### config.mk
export PLATFORM = asap7
export DESIGN_NAME = ex_stage
export DESIGN_NICKNAME = d
export VERILOG_FILES = /design/src/rtl/ex_pkg.sv /design/src/rtl/alu.sv /design/src/rtl/ex_stage.sv
export SDC_FILE = /design/constraint.sdc
export NUM_CORES = 1
export LEC_CHECK = 0
export ABC_AREA = 0
export BUFFER_PORTS_ARGS = -buffer_cell BUFx2_ASAP7_75t_R
export CORE_MARGIN = 2
export CORE_UTILIZATION = 45
export CORNER = TC
export CTS_CLUSTER_DIAMETER = 25
export DETAILED_ROUTE_END_ITERATION = 10
export PLACE_DENSITY_LB_ADDON = 0.1
export SLEW_MARGIN = 5
export SYNTH_ARGS = -nofsm -noshare
export SYNTH_HDL_FRONTEND = slang
export SYNTH_SLANG_ARGS = --single-unit
### constraint.sdc
# times in ps, capacitances in fF
create_clock -name clk -period 871 [get_ports clk]
set_input_delay 87.1 -clock clk [delete_from_list [all_inputs] [get_ports clk]]
set_output_delay 87.1 -clock clk [all_outputs]
set_load 3 [all_outputs]
### src/rtl/ex_pkg.sv
// Shared types for the execute stage: ALU opcodes, branch conditions, flag word,
// packed control-field layouts and the ID/EX register image.
package ex_pkg;

  typedef enum logic [3:0] {
    OP_ADD  = 4'h0,
    OP_SUB  = 4'h1,
    OP_NAND = 4'h2,
    OP_XOR  = 4'h3,
    OP_SRA  = 4'h5,
    OP_SRL  = 4'h6,
    OP_SLL  = 4'h7,
    OP_LHB  = 4'hA,
    OP_LLB  = 4'hB
  } alu_op_e;

  typedef enum logic [2:0] {
    BC_NE = 3'd0,
    BC_EQ = 3'd1,
    BC_GT = 3'd2,
    BC_LT = 3'd3,
    BC_GE = 3'd4,
    BC_LE = 3'd5,
    BC_OV = 3'd6,
    BC_AL = 3'd7
  } bcond_e;

  typedef enum logic [1:0] {
    FU_NONE,
    FU_Z,
    FU_ZVN
  } flag_upd_e;

  typedef struct packed {
    logic z;
    logic v;
    logic n;
  } flags_t;

  typedef struct packed {
    logic       branch;
    logic       instr15;
    logic       sp_addr;
    logic       pc_to_mem;
    logic [1:0] alu_src;
    alu_op_e    alu_op;
  } ex_ctrl_t;

  typedef struct packed {
    logic       mem_to_reg;
    logic       reg_write;
    logic [3:0] dst;
    logic [3:0] r1_addr;
    logic [3:0] r0_addr;
  } fwd_ctrl_t;

  // valid distinguishes a real instruction from a bubble (both may carry ALUOp 0).
  typedef struct packed {
    logic        valid;
    logic [15:0] pc_inc;
    logic [15:0] pc_branch;
    logic [15:0] r0_data;
    logic [15:0] r1_data;
    logic [15:0] imm;
    logic [7:0]  offset;
    bcond_e      bcond;
    ex_ctrl_t    ex;
    logic [1:0]  m;
    logic [6:0]  wb;
    fwd_ctrl_t   fwd;
  } idex_t;

  localparam logic [1:0] SRC_R1  = 2'b00;
  localparam logic [1:0] SRC_IMM = 2'b01;
  localparam logic [1:0] SRC_OFF = 2'b10;

  function automatic logic cond_met(input bcond_e bc, input flags_t f);
    case (bc)
      BC_NE:   return !f.z;
      BC_EQ:   return f.z;
      BC_GT:   return !f.z && !f.n;
      BC_LT:   return f.n;
      BC_GE:   return f.z || !f.n;
      BC_LE:   return f.n || f.z;
      BC_OV:   return f.v;
      default: return 1'b1;
    endcase
  endfunction

  function automatic flag_upd_e flag_class(input alu_op_e op);
    case (op)
      OP_ADD, OP_SUB:                          return FU_ZVN;
      OP_NAND, OP_XOR, OP_SRA, OP_SRL, OP_SLL: return FU_Z;
      default:                                 return FU_NONE;
    endcase
  endfunction

  // Register 0 is hard-wired, so it is never a forwarding target.
  function automatic logic [15:0] fwd_pick(
    input logic [3:0]  addr,
    input logic [15:0] rf_data,
    input logic        xm_we,
    input logic [3:0]  xm_addr,
    input logic [15:0] xm_data,
    input logic        mw_we,
    input logic [3:0]  mw_addr,
    input logic [15:0] mw_data
  );
    if (xm_we && addr != 4'd0 && xm_addr == addr) return xm_data;
    if (mw_we && addr != 4'd0 && mw_addr == addr) return mw_data;
    return rf_data;
  endfunction

endpackage

### src/rtl/alu.sv
// Combinational 16-bit ALU returning the result and the {Z,V,N} flags it would produce.
// With EX_SAT_EN defined, ADD/SUB clamp to 16'h7FFF/16'h8000 on signed overflow.
module alu
  import ex_pkg::*;
(
  input  alu_op_e     op,
  input  logic [15:0] a,
  input  logic [15:0] b,
  output logic [15:0] result,
  output flags_t      flags
);

  logic [15:0] sum;
  logic [15:0] diff;
  logic        ovf_add;
  logic        ovf_sub;
  logic        ovf;

  assign sum     = a + b;
  assign diff    = a - b;
  assign ovf_add = (a[15] == b[15]) && (sum[15] != a[15]);
  assign ovf_sub = (a[15] != b[15]) && (diff[15] != a[15]);

  always_comb begin
    result = '0;
    ovf    = 1'b0;
    case (op)
      OP_ADD:  begin result = sum;  ovf = ovf_add; end
      OP_SUB:  begin result = diff; ovf = ovf_sub; end
      OP_NAND: result = ~(a & b);
      OP_XOR:  result = a ^ b;
      OP_SRA:  result = $signed(a) >>> b[3:0];
      OP_SRL:  result = a >> b[3:0];
      OP_SLL:  result = a << b[3:0];
      OP_LHB:  result = {b[7:0], a[7:0]};
      OP_LLB:  result = {a[15:8], b[7:0]};
      default: result = '0;
    endcase
`ifdef EX_SAT_EN
    // Overflow direction follows the sign of A for both ADD and SUB.
    if (ovf) result = a[15] ? 16'h8000 : 16'h7FFF;
`endif
    flags.z = (result == 16'h0000);
    flags.v = ovf;
    flags.n = result[15];
  end

endmodule

### src/rtl/ex_stage.sv
// Execute stage: ID/EX register, operand forwarding, ALU, flags register and branch resolution.
// Optional build macro EX_SAT_EN selects saturating ADD/SUB inside the ALU.
module ex_stage
  import ex_pkg::*;
(
  input  logic        clk,
  input  logic        rst,
  input  logic        stall,
  input  logic        flush,
  input  logic [15:0] PC_inc_in,
  input  logic [15:0] PCbranch_in,
  input  logic [15:0] r0data_in,
  input  logic [15:0] r1data_in,
  input  logic [15:0] imm_in,
  input  logic [15:0] offset_in,
  input  logic [2:0]  bcond_in,
  input  logic [9:0]  EX_in,
  input  logic [1:0]  M_in,
  input  logic [6:0]  WB_in,
  input  logic [13:0] FWD_in,
  input  logic        xm_we,
  input  logic [3:0]  xm_addr,
  input  logic [15:0] xm_data,
  input  logic        mw_we,
  input  logic [3:0]  mw_addr,
  input  logic [15:0] mw_data,
  output logic [15:0] alu_out,
  output logic [15:0] mem_addr,
  output logic [15:0] store_data,
  output logic        branch_taken,
  output logic [15:0] branch_target,
  output logic [1:0]  M_out,
  output logic [6:0]  WB_out
);

  idex_t       idex_reg;
  idex_t       idex_next;
  flags_t      flags_reg;
  flags_t      alu_flags;
  logic [15:0] op_a;
  logic [15:0] op_r1;
  logic [15:0] op_b;
  logic [15:0] alu_result;
  logic        unused_bits;

  always_comb begin
    idex_next           = '0;
    idex_next.valid     = 1'b1;
    idex_next.pc_inc    = PC_inc_in;
    idex_next.pc_branch = PCbranch_in;
    idex_next.r0_data   = r0data_in;
    idex_next.r1_data   = r1data_in;
    idex_next.imm       = imm_in;
    idex_next.offset    = offset_in[7:0];
    idex_next.bcond     = bcond_e'(bcond_in);
    idex_next.ex        = ex_ctrl_t'(EX_in);
    idex_next.m         = M_in;
    idex_next.wb        = WB_in;
    idex_next.fwd       = fwd_ctrl_t'(FWD_in);
  end

  // A bubble clears the whole register so every output reads zero while it passes.
  always_ff @(posedge clk or posedge rst) begin
    if (rst) begin
      idex_reg <= '0;
    end else if (flush) begin
      idex_reg <= '0;
    end else if (!stall) begin
      idex_reg <= idex_next;
    end
  end

  assign op_a  = fwd_pick(idex_reg.fwd.r0_addr, idex_reg.r0_data,
                          xm_we, xm_addr, xm_data, mw_we, mw_addr, mw_data);
  assign op_r1 = fwd_pick(idex_reg.fwd.r1_addr, idex_reg.r1_data,
                          xm_we, xm_addr, xm_data, mw_we, mw_addr, mw_data);

  always_comb begin
    case (idex_reg.ex.alu_src)
      SRC_R1:  op_b = op_r1;
      SRC_IMM: op_b = idex_reg.imm;
      SRC_OFF: op_b = {8'h00, idex_reg.offset};
      default: op_b = 16'h0002;
    endcase
  end

  alu u_alu (
    .op     (idex_reg.ex.alu_op),
    .a      (op_a),
    .b      (op_b),
    .result (alu_result),
    .flags  (alu_flags)
  );

  always_ff @(posedge clk or posedge rst) begin
    if (rst) begin
      flags_reg <= '0;
    end else if (!stall && idex_reg.valid) begin
      case (flag_class(idex_reg.ex.alu_op))
        FU_ZVN:  flags_reg   <= alu_flags;
        FU_Z:    flags_reg.z <= alu_flags.z;
        default: ;
      endcase
    end
  end

  assign alu_out       = alu_result;
  assign mem_addr      = idex_reg.ex.sp_addr ? op_a : alu_result;
  assign store_data    = idex_reg.ex.pc_to_mem ? idex_reg.pc_inc : op_r1;
  // Branches resolve on the flags left by the previous instruction, not the in-flight result.
  assign branch_taken  = idex_reg.ex.branch && cond_met(idex_reg.bcond, flags_reg) && !stall;
  assign branch_target = idex_reg.pc_branch;
  assign M_out         = idex_reg.m;
  assign WB_out        = idex_reg.wb;

  assign unused_bits = ^{idex_reg.ex.instr15, idex_reg.fwd.mem_to_reg, idex_reg.fwd.reg_write,
                         idex_reg.fwd.dst, offset_in[15:8]};

endmodule

==> run metrics, run 1 <==
status=complete, but fails checks; failing checks=slew limit; cells along the critical path=BUFx3 > XNOR2x1 > AO221x2 > OR3x2 > AO31x2 > OA21x2 > OR2x6 > FAx1 > OR2x2 > AO21x1 > AO32x1 > AND4x1 > OA211x2 > OR2x2 > AO21x1 > OA211x2 > AO22x1 > NOR2x1 > AO21x1 > BUFx2; Hold Crit Start=flush; worst flop-to-flop path endpoint=flags_reg[2]$_DFFE_PP0P_; clock-pin slew on the worst setup and hold paths=16 ps; max reg flops=93; slowest cell delay on critical path=72 ps; largest net degree at the start of global routing=125; share of cells above drive strength 1=0.4545; clock period minus final worst setup slack=849.5 ps; Die Ht=25.09 um; clock skew=5.547 ps; Tcrit/Tclk final=0.9753; DRT antenna net count=0; P_sw=258.7 uW; CP Buf/Inv Count=2; RSZ-0062 raised after global routing=false; All-Layer GR Usage=0.1164; Clk network pwr share=0.297; Switching Fraction=0.4218; I/O Buffers=236; Worst Hold Path Cells=2; post-synthesis register bit count=121; WL/cell=3.004 um; kind of cell adding the most delay to the critical path=compound AO/OA/AOI/OAI gates; Area Overhead vs Synth=13.29%; Die Wd=25.09 um; Longest Clk Path Bufs=2; initial DRC count=547; Final Core Density=0.5194; first-pass GRT wire length=9182 um; Residual DRC=0; Syn Std Cell Area=200.2 um^2; Top cell by count, worst path=AO21x1; Relative slew margins=-0.06452; reg2reg start=idex_reg[1]$_DFFE_PP0P_; Root Driver=BUFx4; Max Freq=1177 MHz; combinational fraction of design power=0.496; Internal=354.5 uW; Via density=8.258; Filler cells=2470; Std-Cell Rows=77; Worst path slowest cell=DFFASRHQNx1; syn_area_per_cell=0.1190 um^2; Setup CP Type=flip-flop to output port; DPL Wire Length=4958 um; final wirelength=6404 um; pre-CTS setup slack=56.96 ps; CTS tree=done; Seq/Total Area, Yosys=0.2291; H-Tree Depth=4; Antenna Cells=0; Critical Path RT=784 ps; final setup violation count=0; DP Cell Count=2067; Reg2Reg Depth=19; final net count=2145; Synth area leaders=DFFASRHQNx1 23%, AND2x2 11%, AO21x1 10%; Clk Latency, worst-skew pair=90 ps; final cell count without fillers=2132; DIE AREA=629.7 um^2; Worst EP arrival=762 ps; top cell type's share of synthesized area=0.2291; gp weighted congestion=0.6536; starting density of the core=0.4585; Synth cell types=53; CP Launch Type=flip-flop; Design Area, Final=226.8 um^2; IO Pins=252; final hold viol count=0; Cell Area, Placed=217.2 um^2; WHS Endpoint=idex_reg[124]$_DFFE_PP0P_; Flop pwr share=0.207; Worst VDD drop=1.228 mV; yosys warns=1; leakage power=188.2 nW; number of global-route vias before repair=14980; Via Count=17610; Sink Count=121; max-cap violation count=0; Hold Crit Class=input pin to flip-flop; Least-Margin Pin Slew=340.6 ps; Mapped Cells=1682; Num CTS Buffers=17; Final Max Slew Viols=31; final setup TNS=0 ps; gr ovfl total=0; final worst slack=21.49 ps; Max FO, Critical Path=6; reg-to-reg slack, setup=189 ps; most common flop cell mapped by yosys=DFFASRHQNx1; Crit. End Element=output port; largest area contributor in the netlist=DFFASRHQNx1; Core Box Area=436.7 um^2; TritonRoute pass-1 iters=4; Power Density=2704 nW/um^2; asr flop ratio synth=1.000
==> cells in the mapped netlist, drive strengths merged (8+ instances only) <==
| master | number |
|---|---|
| AO21 | 234 |
| BUF | 151 |
| MAJ | 20 |
| OA211 | 84 |
| AND3 | 47 |
| AO32 | 12 |
| OA21 | 51 |
| NAND3 | 10 |
| INV | 137 |
| NAND2 | 64 |
| OR3 | 67 |
| OR4 | 22 |
| OAI21 | 44 |
| AO31 | 24 |
| DFFASRHQN | 121 |
| AOI211 | 8 |
| NOR2 | 109 |
| AO221 | 20 |
| OA31 | 11 |
| NOR3 | 14 |
| AOI21 | 13 |
| AND2 | 256 |
| AO211 | 21 |
| OR2 | 38 |
| XNOR2 | 33 |
| AND4 | 24 |
| OA22 | 10 |
==> stage by stage <==
| stage | power [mW] | hold slack [ps] |
|---|---|---|
| after floorplan | 0.3713 | 58.06 |
| after global placement | 0.4234 | 64.21 |
| after detailed placement | 0.4244 | 64.12 |
| after CTS | 0.6079 | 2.863 |
| after global routing | 0.6330 | 2.221 |
| final | 0.6134 | 9.001 |
==> worst register-to-register path, delay by kind of cell (launching register included) <==
kind / cells / stage delay [ps]
compound gates: 10 / 322
fa+ha+maj: 1 / 24
simple gates: 5 / 157
flops: 1 / 81
xor+xnor: 1 / 31
buf+inv: 2 / 60
==> cells by family after synthesis <==
kind of cell	count (synthesis)	share of synthesized area
and+or+nand+nor	659	0.3032
AOI/OAI and AO/OA	552	0.3274
adders and majority gates	22	0.01515
other	1	0.0002185
DFF	121	0.2291
xor gates and xnor gates	39	0.03211
buffers and inverters	288	0.09285
==> how the worst max path moves through the flow <==
stage / from / end / slack [ps] / cells after the start
floorplan: idex_reg[7]$_DFFE_PP0P_ / mem_addr[14] / 87 / 21
global route: idex_reg[7]$_DFFE_PP0P_ / mem_addr[12] / 2 / 20
global placement: xm_addr[3] / mem_addr[14] / 64 / 21
finish: idex_reg[7]$_DFFE_PP0P_ / mem_addr[12] / 21 / 20
CTS: idex_reg[7]$_DFFE_PP0P_ / mem_addr[14] / 1 / 20
detailed placement: xm_addr[3] / mem_addr[14] / 57 / 21
==> power groups by stage <==
stage / sequential, mW / combinational, mW / clock [mW]
finish: 0.127 / 0.304 / 0.182
global route: 0.127 / 0.315 / 0.190
CTS: 0.127 / 0.296 / 0.184
detailed placement: 0.130 / 0.295 / 0
global placement: 0.130 / 0.294 / 0
floorplan: 0.127 / 0.244 / 0
==> placed cells by master, fill, tap and decap left out, drive strengths merged, types with 2 or more instances in the layout <==
cell       count
AO211         21
AOI21         13
OA22          10
OAI22          6
AOI22          2
OR5            5
XNOR2         33
AND4          24
AND5           3
AO32          12
OA211         84
NOR3          14
AOI211         8
CKINVDC        5
OA21          51
BUF          314
FA             2
AO222          2
OR4           22
OA222          6
NAND2         64
NAND3         10
AO31          24
XOR2           6
AND2         256
OAI21         44
OR2           38
DFFASRHQN    121
MAJ           20
OR3           68
AND3          47
AO21         234
TIEHI        121
INV          144
AO221         20
NOR2         109
OA31          11
==> what timing repair did <==
item                       4_1_cts  5_1_grt
gates cloned                     0        2
pin swaps                        1       13
setup endpoints to repair        8        5
resized for setup                3       11
hold buffers                     0        0
setup buffers                    6       25
==> final cells by class <==
class | count | area [um^2] | share of cell area
multi-input cells | 1273 | 136.2 | 0.6005
flip-flops and latches | 121 | 45.87 | 0.2022
repair buffers | 294 | 22.73 | 0.1002
inverters | 137 | 6.138 | 0.02706
tie cells | 121 | 5.293 | 0.02333
well taps | 154 | 4.491 | 0.01980
clock buffers | 20 | 3.849 | 0.01697
clock inverters | 12 | 2.245 | 0.009899
==> layer usage <==
layer	GRT usage	wire [um]	up-vias
M3	0.2236	2948	1497
M7	0	4	-
M5	0.04504	374	10
M4	0.05500	893	249
M1	-	-	6280
M2	0.2478	2182	9565
M6	0	0	4
(Power assumes the default switching activity.)
==> inputs of run 2 (changes only) <==
--- a/config.mk
+++ b/config.mk
@@ -7,6 +7,7 @@
 export LEC_CHECK = 0
 export ABC_AREA = 0
 export BUFFER_PORTS_ARGS = -buffer_cell BUFx2_ASAP7_75t_R
+export CORE_ASPECT_RATIO = 0.5
 export CORE_MARGIN = 2
 export CORE_UTILIZATION = 45
 export CORNER = TC
@@ -17,3 +18,4 @@
 export SYNTH_ARGS = -nofsm -noshare
 export SYNTH_HDL_FRONTEND = slang
 export SYNTH_SLANG_ARGS = --single-unit
+export TNS_END_PERCENT = 20
==> run metrics, run 2 (synthesized netlist as in run 1, its figures left out) <==
pre-CTS setup slack=61.68 ps (was 56.96 ps); Top cell by count, worst path=AO21x1 (unchanged); Num CTS Buffers=17 (unchanged); Area Overhead vs Synth=12.96% (was 13.29%); IO Pins=252 (unchanged); Worst VDD drop=1.396 mV (was 1.228 mV); TritonRoute pass-1 iters=4 (unchanged); starting density of the core=0.4615 (was 0.4585); Core Box Area=433.8 um^2 (was 436.7 um^2); Max FO, Critical Path=9 (was 6); share of cells above drive strength 1=0.4495 (was 0.4545); Tcrit/Tclk final=0.9804 (was 0.9753); final setup violation count=0 (unchanged); Critical Path RT=784 ps (about the same); Filler cells=2545 (was 2470); slowest cell delay on critical path=74 ps (was 72 ps); I/O Buffers=236 (unchanged); gp weighted congestion=0.6506 (was 0.6536); first-pass GRT wire length=9046 um (was 9182 um); Via Count=17340 (was 17610); final setup TNS=0 ps (unchanged); Power Density=2975 nW/um^2 (was 2704 nW/um^2); clock period minus final worst setup slack=854.0 ps (was 849.5 ps); Crit. End Element=output port (unchanged); WL/cell=3.057 um (was 3.004 um); routed wl M4=897 um (was 893 um); Via density=8.266 (was 8.258); WHS=18.41 ps (was 9.001 ps); Final Core Density=0.5213 (was 0.5194); H-Tree Depth=4 (unchanged); Clk Latency, worst-skew pair=87 ps (was 90 ps); Die Ht=18.92 um (was 25.09 um); gr ovfl total=0 (unchanged); CP Launch Type=flip-flop (unchanged); DP Cell Count=2051 (was 2067); Final Max Slew Viols=0 (was 31); Worst path slowest cell=DFFASRHQNx1 (unchanged); largest net degree at the start of global routing=95 (was 125); Relative slew margins=0.2699 (was -0.06452); DRT antenna net count=0 (unchanged); Antenna Cells=0 (unchanged); All-Layer GR Usage=0.1146 (was 0.1164); final hold viol count=0 (unchanged); Std-Cell Rows=54 (was 77); number of global-route vias before repair=14520 (was 14980); Die Wd=33.83 um (was 25.09 um); Design Area, Final=226.2 um^2 (was 226.8 um^2); Final Power=672.8 uW (was 613.4 uW); M3 routed WL=2731 um (was 2948 um); Max Freq=1171 MHz (was 1177 MHz); status=finished, final reports clean (was complete, but fails checks); M2 wire length=2371 um (was 2182 um); final wirelength=6414 um (was 6404 um); worst flop-to-flop path endpoint=flags_reg[2]$_DFFE_PP0P_ (unchanged); Longest Clk Path Bufs=2 (unchanged); clock skew=13.19 ps (was 5.547 ps); Root Driver=BUFx8 (was BUFx4); RSZ-0062 raised after global routing=true (was false); Residual DRC=0 (unchanged); cells along the critical path=BUFx3 > AND4x1 > OR4x2 > OR3x1 > AO31x2 > BUFx3 > OR2x6 > FAx1 > OR2x2 > AO21x1 > AO32x1 > AND4x1 > OA211x2 > OR2x2 > AO21x1 > OA211x2 > AO22x1 > NOR2x1 > AO21x1 > BUFx2 (was BUFx3 > XNOR2x1 > AO221x2 > OR3x2 > AO31x2 > OA21x2 > OR2x6 > FAx1 > OR2x2 > AO21x1 > AO32x1 > AND4x1 > OA211x2 > OR2x2 > AO21x1 > OA211x2 > AO22x1 > NOR2x1 > AO21x1 > BUFx2); DPL Wire Length=5006 um (was 4958 um); reg-to-reg slack, setup=167 ps (was 189 ps); last element of the critical path=mem_addr[12] (unchanged); commonest non-fill, non-tap cells in the layout=255 x AND2x2, 237 x BUFx2, 229 x AO21x1 (was 255 x AND2x2, 238 x BUFx2, 229 x AO21x1); final cell count without fillers=2098 (was 2132); Critical Path Source=idex_reg[2]$_DFFE_PP0P_ (was idex_reg[7]$_DFFE_PP0P_); Least-Margin Pin Slew=233.6 ps (was 340.6 ps); DIE AREA=639.9 um^2 (was 629.7 um^2); final net count=2129 (was 2145); Setup CP Type=flip-flop to output port (unchanged); max-cap violation count=0 (unchanged); clock-pin slew on the worst setup and hold paths=13 ps (was 16 ps); Reg2Reg Depth=20 (was 19); final worst slack=17.04 ps (was 21.49 ps); CTS Hold Buffers Added=0 (unchanged); Worst EP arrival=767 ps (was 762 ps); reg2reg start=idex_reg[5]$_DFFE_PP0P_ (was idex_reg[1]$_DFFE_PP0P_); initial DRC count=504 (was 547); max reg flops=93 (unchanged); most common cell after layout, fill and taps aside=AND2x2 (unchanged); Cell Area, Placed=216.7 um^2 (was 217.2 um^2); CTS tree=done (unchanged); Hold Crit Class=input pin to flip-flop (unchanged); Sink Count=121 (unchanged); leakage power=188.6 nW (was 188.2 nW)
[run 2: cell count changes in the layout (fill, tap and decap cells not counted), sizes merged]
cell and change:
BUF -13, CKINVDC -3, OR3 -1, INV +1
[run 2: area by class of cell]
type / count / area (um^2) / area share
timing repair buffer: 279 / 21.27 / 0.09406
clock inverter: 10 / 1.400 / 0.006189
tap: 136 / 3.966 / 0.01753
multi-input combinational: 1272 / 136.1 / 0.6018
clock buffer: 22 / 6.138 / 0.02714
sequential: 121 / 45.87 / 0.2028
inverter: 137 / 6.124 / 0.02708
tie: 121 / 5.293 / 0.02340
[run 2: routing by layer]
metal,track usage,vias up,part of all wire
M2,0.2660,9390,0.37
M6,0,0,0
M5,0.04593,0,0.064
M1,-,6244,-
M4,0.05328,273,0.14
M7,0,-,0
M3,0.2014,1435,0.43
[run 2: power breakdown]
| group | switching (mW) | internal [mW] |
|---|---|---|
| clock | 0.0884 | 0.154 |
| combinational | 0.169 | 0.135 |
| sequential | 0.00766 | 0.119 |
| total | 0.265 | 0.408 |
[run 2: how the worst min path moves through the flow]
stage	slack, ps	to	depth (start not counted)	startpoint
after detailed placement	62	idex_reg[124]$_DFFE_PP0P_	1	idex_reg[124]$_DFFE_PP0P_
after floorplan	58	idex_reg[124]$_DFFE_PP0P_	1	idex_reg[124]$_DFFE_PP0P_
after global routing	14	idex_reg[124]$_DFFE_PP0P_	2	flush
after global placement	61	idex_reg[124]$_DFFE_PP0P_	1	idex_reg[124]$_DFFE_PP0P_
final	18	idex_reg[124]$_DFFE_PP0P_	2	flush
after CTS	15	idex_reg[124]$_DFFE_PP0P_	2	flush
[run 2: worst max-delay path: cells and delay by family, from the launching register on]
kind | cells | cell delay, ps
and+or+nand+nor | 8 | 255
buffers and inverters | 3 | 88
AOI/OAI and AO/OA | 8 | 221
adders and majority gates | 1 | 35
DFF | 1 | 74
[run 2: repair_timing]
item	4_1_cts	5_1_grt
setup buffers	7	8
setup endpoints to repair	5	6
gates resized for setup	2	8
pin swaps	1	6
==> inputs of run 3 (changes only) <==
--- a/config.mk
+++ b/config.mk
@@ -13,6 +13,7 @@
 export CORNER = TC
 export CTS_CLUSTER_DIAMETER = 25
 export DETAILED_ROUTE_END_ITERATION = 10
+export GPL_TIMING_DRIVEN = 0
 export PLACE_DENSITY_LB_ADDON = 0.1
 export SLEW_MARGIN = 5
 export SYNTH_ARGS = -nofsm -noshare
==> run metrics, run 3 (synthesized netlist as in run 1, its figures left out) <==
footprint of the multi-input gates=136.3 um^2 (was 136.1 um^2); CTS tree=done (unchanged); Hold Crit Class=input pin to asynchronous set/reset pin (was input pin to flip-flop); initial DRC count=543 (was 504); DIE AREA=639.9 um^2 (unchanged); clock-pin slew on the worst setup and hold paths=14 ps (was 13 ps); IO Pins=252 (unchanged); CTS Hold Buffers Added=0 (unchanged); CP Launch Type=flip-flop (unchanged); Max Freq=1161 MHz (was 1171 MHz); Die Wd=33.83 um (unchanged); final hold viol count=0 (unchanged); Critical Path RT=784 ps (about the same); RSZ-0062 raised after global routing=true (unchanged); Clk Latency, worst-skew pair=85 ps (was 87 ps); Worst EP arrival=774 ps (was 767 ps); WHS=16.87 ps (was 18.41 ps); first-pass GRT wire length=9801 um (was 9046 um); Via density=8.207 (was 8.266); I/O Buffers=234 (was 236); worst flop-to-flop path endpoint=flags_reg[2]$_DFFE_PP0P_ (unchanged); status=finished, final reports clean (unchanged); Relative slew margins=0.6680 (was 0.2699); Final Power=685.4 uW (was 672.8 uW); WL/cell=3.116 um (was 3.057 um); Antenna Cells=0 (unchanged); Sink Count=121 (unchanged); Final Core Density=0.5497 (was 0.5213); Std-Cell Rows=54 (unchanged); gr ovfl total=0 (unchanged); share of cells above drive strength 1=0.4862 (was 0.4495); H-Tree Depth=4 (unchanged); CP Buf/Inv Count=7 (was 3); Worst VDD drop=1.795 mV (was 1.396 mV); kind of cell adding the most delay to the critical path=compound AO/OA/AOI/OAI gates (was simple AND/OR/NAND/NOR gates); leakage power=208.4 nW (was 188.6 nW); Max FO, Critical Path=10 (was 9); reg-to-reg slack, setup=154 ps (was 167 ps); Crit. End Element=output port (unchanged); Least-Margin Pin Slew=106.2 ps (was 233.6 ps); max reg flops=93 (unchanged); final setup violation count=0 (unchanged); pre-CTS setup slack=-21.58 ps (was 61.68 ps); Die Ht=18.92 um (unchanged); commonest non-fill, non-tap cells in the layout=343 x BUFx2, 254 x AND2x2, 228 x AO21x1 (was 255 x AND2x2, 237 x BUFx2, 229 x AO21x1); gp weighted congestion=0.6612 (was 0.6506); final setup TNS=0 ps (unchanged); Reg2Reg Depth=23 (was 20); slowest cell delay on critical path=58 ps (was 74 ps); Core Box Area=433.8 um^2 (unchanged); Tcrit/Tclk final=0.9886 (was 0.9804); Final Max Slew Viols=0 (unchanged); reg2reg start=idex_reg[0]$_DFFE_PP0P_ (was idex_reg[5]$_DFFE_PP0P_); final wirelength=6974 um (was 6414 um); Register Area=45.87 um^2 (unchanged); max-cap violation count=0 (unchanged); final worst slack=9.964 ps (was 17.04 ps); Worst path slowest cell=DFFASRHQNx1 (unchanged); TritonRoute pass-1 iters=4 (unchanged); Root Driver=BUFx8 (unchanged); final net count=2270 (was 2129); Filler cells=2591 (was 2545); cells along the critical path=BUFx6f > XNOR2x2 > OR4x2 > AO21x2 > BUFx12f > BUFx12f > AO31x2 > BUFx3 > OR2x6 > FAx1 > OR2x2 > AO21x1 > AO32x1 > AND4x1 > OA211x2 > BUFx3 > OAI21x1 > AND2x2 > AO221x1 > OA21x2 > BUFx2 > AO21x1 > BUFx3 (was BUFx3 > AND4x1 > OR4x2 > OR3x1 > AO31x2 > BUFx3 > OR2x6 > FAx1 > OR2x2 > AO21x1 > AO32x1 > AND4x1 > OA211x2 > OR2x2 > AO21x1 > OA211x2 > AO22x1 > NOR2x1 > AO21x1 > BUFx2); number of global-route vias before repair=15620 (was 14520); DRT antenna net count=0 (unchanged); Num CTS Buffers=17 (unchanged); Area Overhead vs Synth=19.10% (was 12.96%); clock period minus final worst setup slack=861.0 ps (was 854.0 ps); DPL Wire Length=5644 um (was 5006 um); starting density of the core=0.4615 (unchanged); Longest Clk Path Bufs=2 (unchanged); Power Density=2874 nW/um^2 (was 2975 nW/um^2); Top cell by count, worst path=BUFx3 (was AO21x1); Setup CP Type=flip-flop to output port (unchanged); Residual DRC=0 (unchanged); Via Count=18370 (was 17340); All-Layer GR Usage=0.1252 (was 0.1146); most common cell after layout, fill and taps aside=BUFx2 (was AND2x2); clock skew=11.28 ps (was 13.19 ps); largest net degree at the start of global routing=49 (was 95)
==> run 3: timing repair <==
action | CTS | global route
pin swaps | 13 | 20
cloned | 0 | 1
gates resized for setup | 9 | 16
endpoints found under the hold margin | 0 | 0
setup buffers | 16 | 22
setup endpoints to repair | 9 | 6
==> run 3: layer usage <==
metal / vias up / wire length, um / global-route usage
M1: 6528 / - / -
M2: 9892 / 2504 / 0.2872
M3: 1662 / 3062 / 0.2305
M4: 280 / 1008 / 0.05382
M5: 6 / 373 / 0.04148
M6: 0 / 25 / 0.004199
M7: - / 0 / 0
==> run 3: cell type report <==
type / instances / area share
well taps: 136 / 0.01663
clock buffers: 17 / 0.02226
clock inverters: 14 / 0.007704
inverters: 137 / 0.02586
plain buffers: 145 / 0.05179
tie cells: 121 / 0.02220
repair buffers: 274 / 0.08939
flip-flops and latches: 121 / 0.1924
repair inverters: 1 / 0.0003669
multi-input cells: 1272 / 0.5714
==> run 3: worst max path at each step <==
stage,start,to,depth (start not counted)
CTS,idex_reg[5]$_DFFE_PP0P_,mem_addr[14],23
global placement,xm_addr[3],mem_addr[14],23
finish,idex_reg[0]$_DFFE_PP0P_,mem_addr[10],23
global route,idex_reg[7]$_DFFE_PP0P_,mem_addr[14],23
detailed placement,xm_addr[3],mem_addr[14],23
floorplan,idex_reg[7]$_DFFE_PP0P_,mem_addr[14],21
==> run 3: per-stage QoR <==
stage          cells  cell area [um^2]
3_3_place_gp    2172             226.5
2_1_floorplan   1802             205.5
6_report        2238             238.5
3_5_place_dp    2174             227.4
5_1_grt         2238             238.5
4_1_cts         2218             236.3
==> run 3: worst reg2reg max path, stage by stage (launching register included) <==
cell and delay, ps:
DFFASRHQNx1 58, BUFx6f 23, XNOR2x2 36, OR4x2 54, AO21x2 39, BUFx12f 24
BUFx12f 26, AO31x2 24, BUFx3 21, OR2x6 27, FAx1 37, OR2x2 33
AO21x1 14, AO32x1 28, AND4x1 37, OA211x2 34, BUFx3 22, OAI21x1 9
AND2x2 22, AO221x1 31, OA21x2 24, BUFx2 22, NOR3x1 17, AO31x2 26
==> run 3: power by group <==
| part | switching, mW | internal (mW) | total (mW) |
|---|---|---|---|
| Clock | 0.0939 | 0.139 | 0.233 |
| Sequential | 0.00670 | 0.119 | 0.126 |
| Combinational | 0.178 | 0.148 | 0.327 |
